**config.mk**
```make
export PLATFORM = ihp-sg13g2
export DESIGN_NAME = divider_seq_flat
export DESIGN_NICKNAME = d
export VERILOG_FILES = /design/src/rtl/arith_pkg.sv /design/src/rtl/divider_seq_if.sv /design/src/rtl/div_step.sv /design/src/rtl/divider_seq.sv /design/src/flat_wrapper.sv
export SDC_FILE = /design/constraint.sdc
export NUM_CORES = 1
export LEC_CHECK = 0
export ABC_CLOCK_PERIOD_IN_PS = 800
export BUFFER_PORTS_ARGS = -buffer_cell sg13g2_buf_2
export CAP_MARGIN = 20
export CORE_MARGIN = 20
export CORE_UTILIZATION = 41
export DETAILED_ROUTE_END_ITERATION = 10
export PLACE_DENSITY_LB_ADDON = 0.2
export SLEW_MARGIN = 0
export SYNTH_ARGS = -nofsm -noshare
export SYNTH_HDL_FRONTEND = slang
export SYNTH_HIERARCHICAL = 1
export SYNTH_SLANG_ARGS = --single-unit
```
**constraint.sdc**
```tcl
create_clock -name clk -period 0.8 [get_ports clk]
set_input_delay 0.04 -clock clk [delete_from_list [all_inputs] [get_ports clk]]
set_output_delay 0.04 -clock clk [all_outputs]
set_load 0.05 [all_outputs]
```
**src/rtl/arith_pkg.sv**
```systemverilog
// Arithmetic library package: divider FSM states and sizing helpers.
// Shared by divider_seq, its interface and its step logic.
package arith_pkg;

    localparam int DIV_W_DEFAULT = 2;

    typedef enum logic [1:0] {
        S_IDLE = 2'd0,
        S_CALC = 2'd1,
        S_DONE = 2'd2
    } div_state_t;

    // Width of a counter that has to hold 2W-1 down to 0.
    function automatic int cnt_width(input int w);
        return (2 * w > 1) ? $clog2(2 * w) : 1;
    endfunction

    localparam int DIV_CNT_W_DEFAULT = cnt_width(DIV_W_DEFAULT);

endpackage

```
**src/rtl/divider_seq_if.sv**
```systemverilog
// Request/result bundle of the sequential divider.
// master: start, in1, in2 out; slave: busy, done, q, r, div_by_zero out.
interface divider_seq_if
    import arith_pkg::*;
#(
    parameter int W = DIV_W_DEFAULT
);
    logic             start;
    logic [2*W-1:0]   in1;
    logic [W-1:0]     in2;
    logic             busy;
    logic             done;
    logic [2*W-1:0]   q;
    logic [W-1:0]     r;
    logic             div_by_zero;

    modport master (
        output start, in1, in2,
        input  busy, done, q, r, div_by_zero
    );

    modport slave (
        input  start, in1, in2,
        output busy, done, q, r, div_by_zero
    );
endinterface

```
**src/rtl/div_step.sv**
```systemverilog
// One restoring-division step: shift a dividend bit into the remainder,
// subtract the divisor if it fits. Ports: rem, dbit, divisor in;
// rem_next, q_bit out. Purely combinational.
module div_step #(
    parameter int W = 2
) (
    input  logic [W-1:0] rem,
    input  logic         dbit,
    input  logic [W-1:0] divisor,
    output logic [W-1:0] rem_next,
    output logic         q_bit
);
    logic [W:0] t;

    always_comb begin
        t     = {rem, dbit};
        q_bit = (t >= {1'b0, divisor});
        // After a subtraction the result is below the divisor, so the
        // top bit of the W+1-bit difference is always zero.
        rem_next = q_bit ? W'(t - {1'b0, divisor}) : t[W-1:0];
    end
endmodule

```
**src/rtl/divider_seq.sv**
```systemverilog
// Sequential restoring divider: 2W-bit dividend / W-bit divisor,
// one quotient bit per clock. Ports: clk, rst, bus (divider_seq_if.slave).
module divider_seq
    import arith_pkg::*;
#(
    parameter int W = DIV_W_DEFAULT
) (
    input  logic          clk,
    input  logic          rst,
    divider_seq_if.slave  bus
);
    localparam int CW = cnt_width(W);

    div_state_t      state;
    logic [2*W-1:0]  dvd;
    logic [W-1:0]    dvs;
    logic [CW-1:0]   cnt;
    logic [2*W-1:0]  q_reg;
    logic [W-1:0]    r_reg;
    logic            busy_reg;
    logic            done_reg;
    logic            dbz_reg;
    logic [W-1:0]    rem_next;
    logic            q_bit;

    // The remainder register doubles as the working remainder; it always
    // stays below the divisor, so W bits hold it between steps.
    div_step #(.W(W)) u_step (
        .rem      (r_reg),
        .dbit     (dvd[2*W-1]),
        .divisor  (dvs),
        .rem_next (rem_next),
        .q_bit    (q_bit)
    );

    always_ff @(posedge clk) begin
        if (rst) begin
            state    <= S_IDLE;
            dvd      <= '0;
            dvs      <= '0;
            cnt      <= '0;
            q_reg    <= '0;
            r_reg    <= '0;
            busy_reg <= 1'b0;
            done_reg <= 1'b0;
            dbz_reg  <= 1'b0;
        end else begin
            done_reg <= 1'b0;
            unique case (state)
                S_IDLE: begin
                    if (bus.start) begin
                        dvd      <= bus.in1;
                        dvs      <= bus.in2;
                        cnt      <= CW'(2 * W - 1);
                        r_reg    <= '0;
                        busy_reg <= 1'b1;
                        if (bus.in2 == '0) begin
                            state    <= S_DONE;
                            done_reg <= 1'b1;
                            dbz_reg  <= 1'b1;
                            q_reg    <= '1;
                        end else begin
                            state    <= S_CALC;
                            dbz_reg  <= 1'b0;
                        end
                    end
                end
                S_CALC: begin
                    r_reg <= rem_next;
                    // Quotient shifts in place; after 2W steps the old
                    // value is fully replaced.
                    q_reg <= {q_reg[2*W-2:0], q_bit};
                    dvd   <= {dvd[2*W-2:0], 1'b0};
                    if (cnt == '0) begin
                        state    <= S_DONE;
                        done_reg <= 1'b1;
                    end else begin
                        cnt <= cnt - CW'(1);
                    end
                end
                S_DONE: begin
                    state    <= S_IDLE;
                    busy_reg <= 1'b0;
                end
                default: begin
                    state    <= S_IDLE;
                    busy_reg <= 1'b0;
                end
            endcase
        end
    end

    assign bus.busy        = busy_reg;
    assign bus.done        = done_reg;
    assign bus.q           = q_reg;
    assign bus.r           = r_reg;
    assign bus.div_by_zero = dbz_reg;
endmodule

```
**src/flat_wrapper.sv**
```systemverilog
// flat-port wrapper written by rule: the top's interface ports become plain ports
module divider_seq_flat import arith_pkg::*;
#(
    parameter int W = DIV_W_DEFAULT
)
  (clk, rst, bus_start, bus_in1, bus_in2, bus_busy, bus_done, bus_q, bus_r, bus_div_by_zero);
  divider_seq_if #(.W(W)) bus_i ();
  input  logic clk;
  input  logic rst;
  input wire logic [$bits(bus_i.start)-1:0] bus_start;
  input wire logic [$bits(bus_i.in1)-1:0] bus_in1;
  input wire logic [$bits(bus_i.in2)-1:0] bus_in2;
  output wire logic [$bits(bus_i.busy)-1:0] bus_busy;
  output wire logic [$bits(bus_i.done)-1:0] bus_done;
  output wire logic [$bits(bus_i.q)-1:0] bus_q;
  output wire logic [$bits(bus_i.r)-1:0] bus_r;
  output wire logic [$bits(bus_i.div_by_zero)-1:0] bus_div_by_zero;
  assign bus_i.start = bus_start;
  assign bus_i.in1 = bus_in1;
  assign bus_i.in2 = bus_in2;
  assign bus_busy = bus_i.busy;
  assign bus_done = bus_i.done;
  assign bus_q = bus_i.q;
  assign bus_r = bus_i.r;
  assign bus_div_by_zero = bus_i.div_by_zero;
  divider_seq #(.W(W)) u_core (.clk(clk), .rst(rst), .bus(bus_i));
endmodule
```
Word level (Yosys, flattened, before mapping)
Cells that the tools add are included.
Cells by class
  $add $sub $neg: 2
  $lt $le $gt $ge: 1
  equal/unequal tests: 5
  mux-type cells: 21
  bitwise gates (word level): 1
  reductions and logical operators: 10
Operator list (number)
  one-hot mux 4 bit (2 select lines): 2
  two-way mux 2 bit: 7
  two-way mux 4 bit: 3
  one-hot mux 2 bit (2 select lines): 3
  AND reduction 2 bit: 4
  logical NOT 2 bit: 3
  AND reduction 3 bit: 2
  two-way mux 1 bit: 4
  != test 2 x 1 -> 1 bit, second input constant: 2
  != test 2 bit, second input constant: 2
  one-hot mux 1 bit (2 select lines): 2
  >= comparator 3 x 2 -> 1 bit: 1
  equality test 2 x 1 -> 1 bit, second input constant: 1
  nonzero test 2 bit: 1
  subtractor 2 x 1 -> 2 bit, second input constant: 1
  subtractor 2 bit: 1
  NOT 1 bit: 1
Storage, ports and cells
  bits in registers: 19
  input bits: 9
  output and inout bits: 9

Logic depth before layout (Yosys ltp)
Gate-level depths: netlist of the first run.
  depth after elaboration: 4
  depth in mapped cells: 5
  mapped depth without buffers: 5

Cells and area by module
Netlist of the first run, hierarchy kept.
By module, submodules not included
  divider_seq: times used 1, cells each 104, area an instance 1830.7 um2, sequential area each 930.8 um2
  div_step: times used 1, cells each 16, area an instance 148.8 um2, sequential area each 0.0 um2

Least setup slack after synthesis of the first run
Ideal clock, no wire load.
  kind: flip-flop to flip-flop
  from: register u_core.r_reg[0] (netlist: u_core/bus.r[0])
  to: register u_core.r_reg[0] (netlist: u_core/bus.r[0])
  data arrival time: 726 ps
  required time: 676 ps
  path slack: -50 ps
  cell stages (with the launch flop): 6
  buffers on the path: 0
  cell sequence: dfrbpq_1 nor2b_1 o21ai_1 o21ai_1 nand2_1 a21oi_1
On the way
  longest elaborated chain between the ends: 3
Ends and longest elaborated chain
  from (decl): RTL line divider_seq.sv:19  | logic [W-1:0] r_reg;
  from (signal assigned): RTL line divider_seq.sv:69  | r_reg <= rem_next;
  >= comparator 3 x 2 -> 1 bit: RTL line div_step.sv:17  | q_bit = (t >= {1'b0, divisor});
  two-way mux 2 bit: RTL line div_step.sv:20  | rem_next = q_bit ? W'(t - {1'b0, divisor}) : t[W-1:0];
  net u_core.rem_next[0]: RTL line divider_seq.sv:23  | logic [W-1:0] rem_next;
  one-hot mux 2 bit (2 select lines): RTL line divider_seq.sv:49  | unique case (state)
The timed path passes the listed nets, and every way through them passes these cells.
A chain may end at the register's enable or synchronous reset.

Worst setup path after layout of the first run
  from: register u_core.dvs[0]
  to: register u_core.r_reg[1] (netlist: u_core/bus.r[1])
On the way
  longest elaborated chain between the ends: 3
  elaborated cells between the ends (all ways): 4
Ends and longest elaborated chain
  from (decl): RTL line divider_seq.sv:16  | logic [W-1:0] dvs;
  from (signal assigned): RTL line divider_seq.sv:53  | dvs <= bus.in2;
  >= comparator 3 x 2 -> 1 bit / subtractor 2 bit (equally long branches): RTL line div_step.sv:17, div_step.sv:20
  two-way mux 2 bit (*): RTL line div_step.sv:20
  net u_core.rem_next[1]: RTL line divider_seq.sv:23
  one-hot mux 2 bit (2 select lines) (*): RTL line divider_seq.sv:49
Mark *: on every way through the listed nets, which the timed path passes. The rest lies on a longest branch.

==> results of run 1 <==
-- power by group through the flow --
stage               clock network, W  registers [W]  logic [W]
floorplan                          0        0.00148   0.000232
global placement                   0        0.00143   0.000348
detailed placement                 0        0.00144   0.000352
CTS                         0.000382        0.00141   0.000353
global route                0.000421        0.00142   0.000395
finish                      0.000370        0.00142   0.000361
-- per-layer routing --
metal | GRT usage | vias to the layer above | wire length [um]
Metal2 | 0.102 | 423 | 1910
Metal4 | 0 | 0 | 40
Metal1 | - | 515 | -
Metal3 | 0.0673 | 17 | 1460
Metal5 | 0 | - | 0
-- placed cells by master (no fill, tap or decap), drive strengths merged --
cell	netlist	routed
nand4	1	1
or2	6	6
a21oi	20	20
xor2	1	1
o21ai	16	16
nand2	4	4
buf	7	40
mux2	4	4
nor2b	6	6
tiehi	1	19
nand2b	7	7
dfrbpq	19	19
nor2	5	5
nor3	10	10
or3	1	1
a22oi	1	1
inv	6	7
nand3	4	4
a21o	1	1
dlygate4sd3	0	1
-- worst max-delay path: stages (launching register included) --
cell and delay, ns:
dfrbpq_1 0.19, nor2b_2 0.14, xor2_1 0.13, mux2_1 0.19, nand2_2 0.04, a21oi_2 0.05
-- through the flow --
step                utilization  cells  area [um^2]
floorplan                     -    138         2110
global placement          0.506    163         2250
detailed placement        0.506    163         2250
CTS                       0.520    171         2310
global route              0.531    173         2360
finish                    0.531    173         2360
-- cells by family (layout without fill, tap and decap cells) --
group / count (synthesis) / in the layout
XOR/XNOR: 1 / 1
multiplexers: 4 / 4
other: 1 / 19
flip-flops: 19 / 19
buffers and inverters: 13 / 48
AO/OA/AOI/OAI: 38 / 38
AND/OR/NAND/NOR: 44 / 44
-- path summary, 6_finish.rpt --
| kind | startpoint | end | slack (ns) | cells past startpoint |
|---|---|---|---|---|
| max | u_core/dvs[0]$_SDFFE_PP0P_ | u_core/bus.r[1]$_SDFFE_PP0P_ | -0.05 | 5 |
| min | rst | u_core/dvd[0]$_SDFFE_PP0P_ | 0.009 | 2 |
| max reg2reg | u_core/dvs[0]$_SDFFE_PP0P_ | u_core/bus.r[1]$_SDFFE_PP0P_ | -0.05 | 5 |
| min reg2reg | u_core/dvd[1]$_SDFFE_PP0P_ | u_core/dvd[1]$_SDFFE_PP0P_ | 0.30 | 2 |
-- cell type report --
class | instances | area share
Sequential cell | 19 | 0.398
Inverter | 6 | 0.0162
Multi-Input combinational cell | 87 | 0.369
Clock inverter | 1 | 0.00231
Tie cell | 19 | 0.0585
Timing Repair Buffer | 34 | 0.131
Clock buffer | 7 | 0.0254
-- what timing repair did --
| action | in CTS | in global routing |
|---|---|---|
| pin swaps | 2 | 3 |
| gates resized for setup | 0 | 7 |
| setup buffers | 1 | 1 |
| endpoints found under the setup margin | 3 | 11 |
| endpoints found under the hold margin | 0 | 1 |
| hold buffers | 0 | 1 |
==> run metrics, run 1 <==
part of the power in registers 0.659; Via density between 5 and 6; Netlist cell types 27; P_sw ~0.00046 W; Synth Cell Area ~2000 um^2; clock power share 0.172; Max-slew headroom 0.935; Setup CP Type reg2reg; compound-gate portion of the synthesized area 0.180; initial drt markers 38; Post-synth top flop dfrbpq_1; number of global-route vias before repair just over 900; Hold WC Path Type in2reg; Layout Nets between 150 and 200; post-DP HPWL 2660 um; clk sink count 19; status complete, but fails checks; failing checks setup timing; Pre-Repair DR Iteration Count 4; I/O Buffers 17; power per cell area roughly 900 nW/um^2; Worst Tran Pin Value around 0.16 ns; CTS buffer count 5; Cell Rows 17; vias post-DR about 960; xor/xnor share of the synthesized area 0.00733; final WL 3410 um; Root Buffer Master buf_2; Simple-Gate Fraction of Synth Area 0.208; clock transition at the registers of the reported paths around 0.070 ns; VDD IR max 0.00388 V; TAP cells 0; mux contribution to synthesized area 0.0367; setup ws final -0.0475 ns; Die W 109 um; setup_tns -0.0475 ns; total power roughly 0.0021 W; Chip Height ~110 um; Syn Inst Count between 100 and 150; Hold WS 0.00900 ns; die footprint 12000 um^2; switch share 0.213; Yosys warnings 5; grt ovf 0; largest family of logic cells by synthesized area simple AND/OR/NAND/NOR gates; multi-input logic area 869 um^2; DR WL/cell 19.7 um; critical path peak fanout 4; max-fanout violation count 0; WP data required between 0.8 and 0.9 ns; Yosys top cell area share 0.470; Diodes inserted 0; Initial Utilization 0.446; Gate power share 0.168; Final setup violation count 1; f_max roughly 1200 MHz; # fillers ~270; CORE AREA approximately 4400 um^2; top cell type by total area after synthesis dfrbpq_1; sequential share of the synthesized area 0.470; Clock Tree Buf Depth 2; flops & latches, synth 19; most frequent cells after synthesis 19 x a21oi_1, 19 x dfrbpq_1, 16 x o21ai_1; Layout Skew 0.0111 ns; Routed Antenna Nets 0; CTS tree done; CTS H-Tree Depth 2; first-pass GRT wire length between 5000 and 6000 um; Final Cycle Share 1.06; max-cap viol count 0; I/O Pins 18; Leak between 100 and 150 nW; largest net degree at the start of global routing 9; RSZ-0062 raised after global routing true; Skew-Pair Late Insertion Delay about 0.20 ns; Final Max Tran Viols 0; CP arrival about 0.93 ns; Avg Cell Area, Syn approximately 16 um^2; CP Launch Type flop; Reg area 938 um^2; worst slack at placement -0.0272 ns; routability congestion estimate 0.477; Int Power between 0.0015 and 0.002 W; Area growth syn-to-layout 19.1%; fin crit period between 0.8 and 0.9 ns; Worst Setup End Kind flop; final hold vios 0; initial antenna violation count 0; Total GRT Usage 0.0413; top cells by area, synth dfrbpq_1 47%, a21oi_1 8.7%, o21ai_1 7.3%, nor3_1 4.6%, mux2_1 3.7%; share of layout cells above drive strength 1 0.237; Remaining DRCs 0
Note: power is estimated with default switching activity, not from simulation.
==> inputs of run 2 (changes only) <==
--- a/config.mk
+++ b/config.mk
@@ -11,7 +11,6 @@
 export CORE_MARGIN = 20
 export CORE_UTILIZATION = 41
 export DETAILED_ROUTE_END_ITERATION = 10
-export PLACE_DENSITY_LB_ADDON = 0.2
 export SLEW_MARGIN = 0
 export SYNTH_ARGS = -nofsm -noshare
 export SYNTH_HDL_FRONTEND = slang
==> run 2 against run 1 <==
Effect of this change: the flow still finishes with violations (setup timing); register-to-register slack worse by 0.05 ns; via count up 2.4%; worst setup slack worse by 0.050 ns; total power up 0.57%; sequential power about the same; hold slack better by 0.017 ns; global-route usage up 0.19 points; fmax down 5.6%; utilization up 0.33 points; highest routed layer unchanged.
==> run metrics, run 2 (same netlist as run 1, synthesis figures left out) <==
Final Cycle Share 1.12 (+0.0627); number of global-route vias before repair 978 (+5.2%); grt ovf 0 (unchanged); CORE AREA 4440 um^2 (unchanged); Leak 139 nW (-0.42%); power per cell area 910 nW/um^2 (about the same); Chip Height 109 um (unchanged); Int Power 0.00169 W (about the same); CP Launch Type flop; clock power share 0.174 (+0.002); status complete, but fails checks; Final Max Tran Viols 0 (unchanged); fin crit period 0.898 ns (+0.0501 ns); Remaining DRCs 0 (unchanged); die footprint 12000 um^2 (unchanged); VDD IR max 0.00636 V (+64%); Clock Tree Buf Depth 2 (unchanged); # fillers 268 (+1.1%); Pre-Repair DR Iteration Count 4 (unchanged); f_max 1110 MHz (-5.6%); Worst Tran Pin Value 0.151 ns (-0.0126 ns); critical path peak fanout 4 (unchanged); first-pass GRT wire length 5730 um (+5.7%); CTS tree done; I/O Pins 18 (unchanged); CP arrival 0.97 ns (+0.04 ns); setup ws final -0.0976 ns (-0.0501 ns); Routed Antenna Nets 0 (unchanged); failing checks setup timing; Total GRT Usage 0.0432 (+0.00188); Area growth syn-to-layout 19.8%; P_sw 0.000467 W (+2.4%); CTS buffer count 5 (unchanged); Worst Setup End Kind flop; initial antenna violation count 0 (unchanged); worst path cell trace nor2b_2, xor2_1, mux2_1, nand2_2, a21oi_2; Via density 5.56 (+0.66%); I/O Buffers 17 (unchanged); RSZ-0062 raised after global routing true; clock transition at the registers of the reported paths 0.07 ns (about the same); commonest cells after routing, fill and taps aside 25 x buf_2, 19 x tiehi, 18 x a21oi_1; clk sink count 19 (unchanged); Cell Rows 17 (unchanged); Diodes inserted 0 (unchanged); Gate power share 0.170 (+0.002); Hold WC Path Type in2reg; initial drt markers 50 (+32%); CP max stage delay 0.20 ns (about the same); vias post-DR 978 (+2.4%); final non-filler cell total 176 (+1.7%); max-cap viol count 0 (unchanged); WP data required 0.88 ns (about the same); largest net degree at the start of global routing 9 (unchanged); Initial Utilization 0.446 (unchanged); Layout Nets 184 (+1.7%); placed cells 161 (-1.2%); CTS H-Tree Depth 2 (unchanged); Reg area 938 um^2 (unchanged); switch share 0.216 (+0.00378); final WL 3570 um (+4.7%); largest delay contributor family on the critical path flip-flops; multi-input logic area 864 um^2 (-0.63%); routability congestion estimate 0.491 (+3.0%); WP buf/inv 0 (unchanged); max-fanout violation count 0 (unchanged); DR WL/cell 20.3 um (+2.9%); TAP cells 0 (unchanged); CP max-delay cell dfrbpq_1; commonest non-fill, non-tap cell in the layout buf_2; Layout Skew 0.00876 ns (-0.00236 ns); Root Buffer Master buf_2; final hold vios 0 (unchanged); share of layout cells above drive strength 1 0.233 (-0.00404); Setup CP Type reg2reg; Skew-Pair Late Insertion Delay 0.20 ns (about the same); post-DP HPWL 2670 um (+0.65%); part of the power in registers 0.656 (-0.003); Die W 109 um (unchanged); hold_buf cts 0 (unchanged); Final setup violation count 2 (+1); Max-slew headroom 0.940 (+0.00503); worst slack at placement -0.0360 ns (-0.00879 ns)
-- run 2: cell count changes in the layout (fill, tap and decap cells not counted), sizes merged --
cell         delta
dlygate4sd3     -1
buf             +4
-- run 2: layout make-up --
type                    instances  area share
multi-input cells              87       0.364
clock buffers                   7      0.0252
flip-flops and latches         19       0.396
inverters                       6      0.0161
clock inverters                 1     0.00230
repair buffers                 37       0.138
tie cells                      19      0.0581
-- run 2: stage by stage --
step	area (um^2)	util	hold slack (ns)	total power (W)	TNS [ns]
2_1_floorplan	2110	-	0.152	0.00171	0
3_3_place_gp	2240	0.504	0.227	0.00178	0
3_5_place_dp	2240	0.504	0.232	0.00179	-0.0582
4_1_cts	2330	0.525	0.0189	0.00215	-0.0846
5_1_grt	2370	0.534	0.0246	0.00225	-0.512
6_report	2370	0.534	0.0260	0.00216	-0.104
-- run 2: tightest hold or removal path: stages --
cell,delay [ns]
buf_2,0.06
nand3_1,0.04
a21oi_1,0.05
-- run 2: timing repair --
item,in CTS,in global routing
setup buffers,3,4
hold endpoints to repair,0,0
gates resized for setup,2,3
pin swaps,1,6
setup endpoints to repair,3,12
-- run 2: path summary, 6_finish.rpt --
kind	from	to	slack, ns	cells past startpoint
hold reg to reg	u_core/bus.busy$_SDFFE_PP0P_	u_core/bus.busy$_SDFFE_PP0P_	0.30	2
setup reg to reg	u_core/dvs[0]$_SDFFE_PP0P_	u_core/bus.r[1]$_SDFFE_PP0P_	-0.1	5
setup / recovery	u_core/dvs[0]$_SDFFE_PP0P_	u_core/bus.r[1]$_SDFFE_PP0P_	-0.1	5
hold / removal	bus_in2[0]	u_core/dvs[0]$_SDFFE_PP0P_	0.03	3
-- run 2: power groups by stage --
stage / clock network (W) / registers, W / logic (W)
5_1_grt: 0.000425 / 0.00142 / 0.000403
2_1_floorplan: 0 / 0.00148 / 0.000232
4_1_cts: 0.000381 / 0.00142 / 0.000357
3_5_place_dp: 0 / 0.00144 / 0.000351
6_report: 0.000375 / 0.00142 / 0.000368
3_3_place_gp: 0 / 0.00143 / 0.000345
-- run 2: routing by layer --
metal,routed length (um),global-route usage,up-vias
Metal2,1970,0.111,440
Metal3,1500,0.0676,20
Metal5,0,0,-
Metal4,97,0,0
Metal1,-,-,518
==> inputs of run 3 (changes only) <==
--- a/config.mk
+++ b/config.mk
@@ -11,6 +11,7 @@
 export CORE_MARGIN = 20
 export CORE_UTILIZATION = 41
 export DETAILED_ROUTE_END_ITERATION = 10
+export MAX_ROUTING_LAYER = Metal4
 export SLEW_MARGIN = 0
 export SYNTH_ARGS = -nofsm -noshare
 export SYNTH_HDL_FRONTEND = slang
==> constraint.sdc (replaced) <==
create_clock -name clk -period 0.8 [get_ports clk]
set_input_delay 0.2 -clock clk [delete_from_list [all_inputs] [get_ports clk]]
set_output_delay 0.2 -clock clk [all_outputs]
set_load 0.05 [all_outputs]
==> run 3 against run 2 <==
Effect of this change: the run still ends with setup timing unresolved; wire length shrank 5.5%; sequential share of layout area increased by 0.21 points; cell area down 0.15%; via count decreased by 5.3%; clock power about the same; die area unchanged; critical path depth is the same; final cell count fell by 2.8%; utilization decreased by 0.082 points.
==> run metrics, run 3 (same netlist as run 1, synthesis figures left out) <==
CP max stage delay 0.19 ns (about the same); Skew-Pair Late Insertion Delay 0.20 ns (about the same); max-fanout violation count 0 (unchanged); VDD IR max 0.00613 V (-3.6%); Die W 109 um (unchanged); Leak 139 nW (+0.28%); CORE AREA 4440 um^2 (unchanged); placed instance area 2200 um^2 (-1.5%); f_max 1190 MHz (+6.7%); number of global-route vias before repair 908 (-7.2%); I/O Pins 18 (unchanged); CTS tree done; post-DP HPWL 2600 um (-2.8%); final non-filler cell total 171 (-2.8%); Chip Height 109 um (unchanged); final hold vios 0 (unchanged); routability congestion estimate 0.608 (+24%); Final Max Tran Viols 0 (unchanged); Via density 5.42 (-2.5%); share of layout cells above drive strength 1 0.246 (+0.0127); Final setup violation count 3 (+1); power per cell area 914 nW/um^2 (+0.45%); Routed Antenna Nets 0 (unchanged); hold_buf cts 0 (unchanged); Pre-Repair DR Iteration Count 4 (unchanged); first-pass GRT wire length 5280 um (-7.9%); Worst Setup End Kind flop; Total GRT Usage 0.0559 (+0.0127); Layout Nets 179 (-2.7%); CTS H-Tree Depth 2 (unchanged); placed cells 159 (-1.2%); worst slack at placement -0.0251 ns (+0.0109 ns); TAP cells 0 (unchanged); WP data required 0.88 ns (about the same); commonest cells after routing, fill and taps aside 19 x buf_2, 19 x tiehi, 18 x a21oi_1; Worst Tran Pin Value 0.155 ns (+0.00393 ns); Area growth syn-to-layout 19.6%; setup ws final -0.0411 ns (+0.0565 ns); failing checks setup timing; status complete, but fails checks; Remaining DRCs 0 (unchanged); RSZ-0062 raised after global routing true; worst path cell trace nor2b_2, xor2_1, mux2_1, nand2_1, a21oi_1; initial drt markers 44 (-12%); CTS buffer count 5 (unchanged); Initial Utilization 0.446 (unchanged); Hold WC Path Type in2reg; CP Launch Type flop; Root Buffer Master buf_2; fin crit period 0.841 ns (-0.0565 ns); vias post-DR 926 (-5.3%); Setup CP Type reg2reg; DR WL/cell 19.7 um (-2.7%); die footprint 12000 um^2 (unchanged); Max-slew headroom 0.938 (-0.00157); Layout Skew 0.00812 ns (-0.000631 ns); Diodes inserted 0 (unchanged); Cell Rows 17 (unchanged); cell area after layout 2370 um^2 (-0.15%); max-cap viol count 0 (unchanged); Hold WS 0.159 ns (+0.133 ns); clock transition at the registers of the reported paths 0.06 ns (about the same); clk sink count 19 (unchanged); Final Cycle Share 1.05 (-0.0706); CP arrival 0.92 ns (-0.05 ns); initial antenna violation count 0 (unchanged); critical path peak fanout 4 (unchanged); final WL 3370 um (-5.5%); largest net degree at the start of global routing 9 (unchanged); total power 0.00217 W (+0.30%); CP max-delay cell dfrbpq_1; I/O Buffers 17 (unchanged); grt ovf 0 (unchanged); Clock Tree Buf Depth 2 (unchanged)
-- run 3: cell count changes in the layout (fill, tap and decap cells not counted), sizes merged --
cell,delta
buf,-5
-- run 3: path summary, 6_finish.rpt --
check	startpoint	end	cells past startpoint	slack, ns
max	u_core/dvs[0]$_SDFFE_PP0P_	u_core/bus.r[1]$_SDFFE_PP0P_	5	-0.04
min	rst	u_core/bus.div_by_zero$_SDFFE_PP0P_	2	0.16
max reg2reg	u_core/dvs[0]$_SDFFE_PP0P_	u_core/bus.r[1]$_SDFFE_PP0P_	5	-0.04
min reg2reg	u_core/dvd[2]$_SDFFE_PP0P_	u_core/dvd[2]$_SDFFE_PP0P_	2	0.30
-- run 3: per-layer routing --
metal	up-vias	routed length, um	global-route usage
Metal1	507	-	-
Metal2	407	1900	0.105
Metal3	12	1420	0.0608
Metal4	0	55	0
Metal5	-	0	-
-- run 3: through the flow --
step | utilization | setup TNS (ns)
finish | 0.533 | -0.0604
global route | 0.533 | -0.321
CTS | 0.516 | -0.0493
detailed placement | 0.496 | -0.0262
global placement | 0.496 | 0
floorplan | - | 0
-- run 3: power breakdown --
part           switching, W  internal (W)
Combinational      0.000205      0.000165
Clock              0.000220      0.000156
Sequential        0.0000401       0.00138
-- run 3: area by class of cell --
| type | count | area (um^2) |
|---|---|---|
| Fill cell | 269 | 2070 |
| Sequential cell | 19 | 942 |
| Multi-Input combinational cell | 87 | 867 |
| Timing Repair Buffer | 32 | 318 |
| Tie cell | 19 | 138 |
| Clock buffer | 7 | 59.9 |
| Inverter | 6 | 38.1 |
| Clock inverter | 1 | 5.44 |
-- run 3: worst max-delay path, delay by kind of cell (launching register included) --
family	cells	cell delay [ns]
mux	1	0.17
xor+xnor	1	0.13
flops	1	0.19
simple gates	2	0.18
compound gates	1	0.05
-- run 3: timing repair --
item                       in CTS  in global routing
setup buffers                   2                  3
pin swaps                       2                  3
setup endpoints to repair       3                 18
resized for setup               1                 14
hold endpoints to repair        0                  0
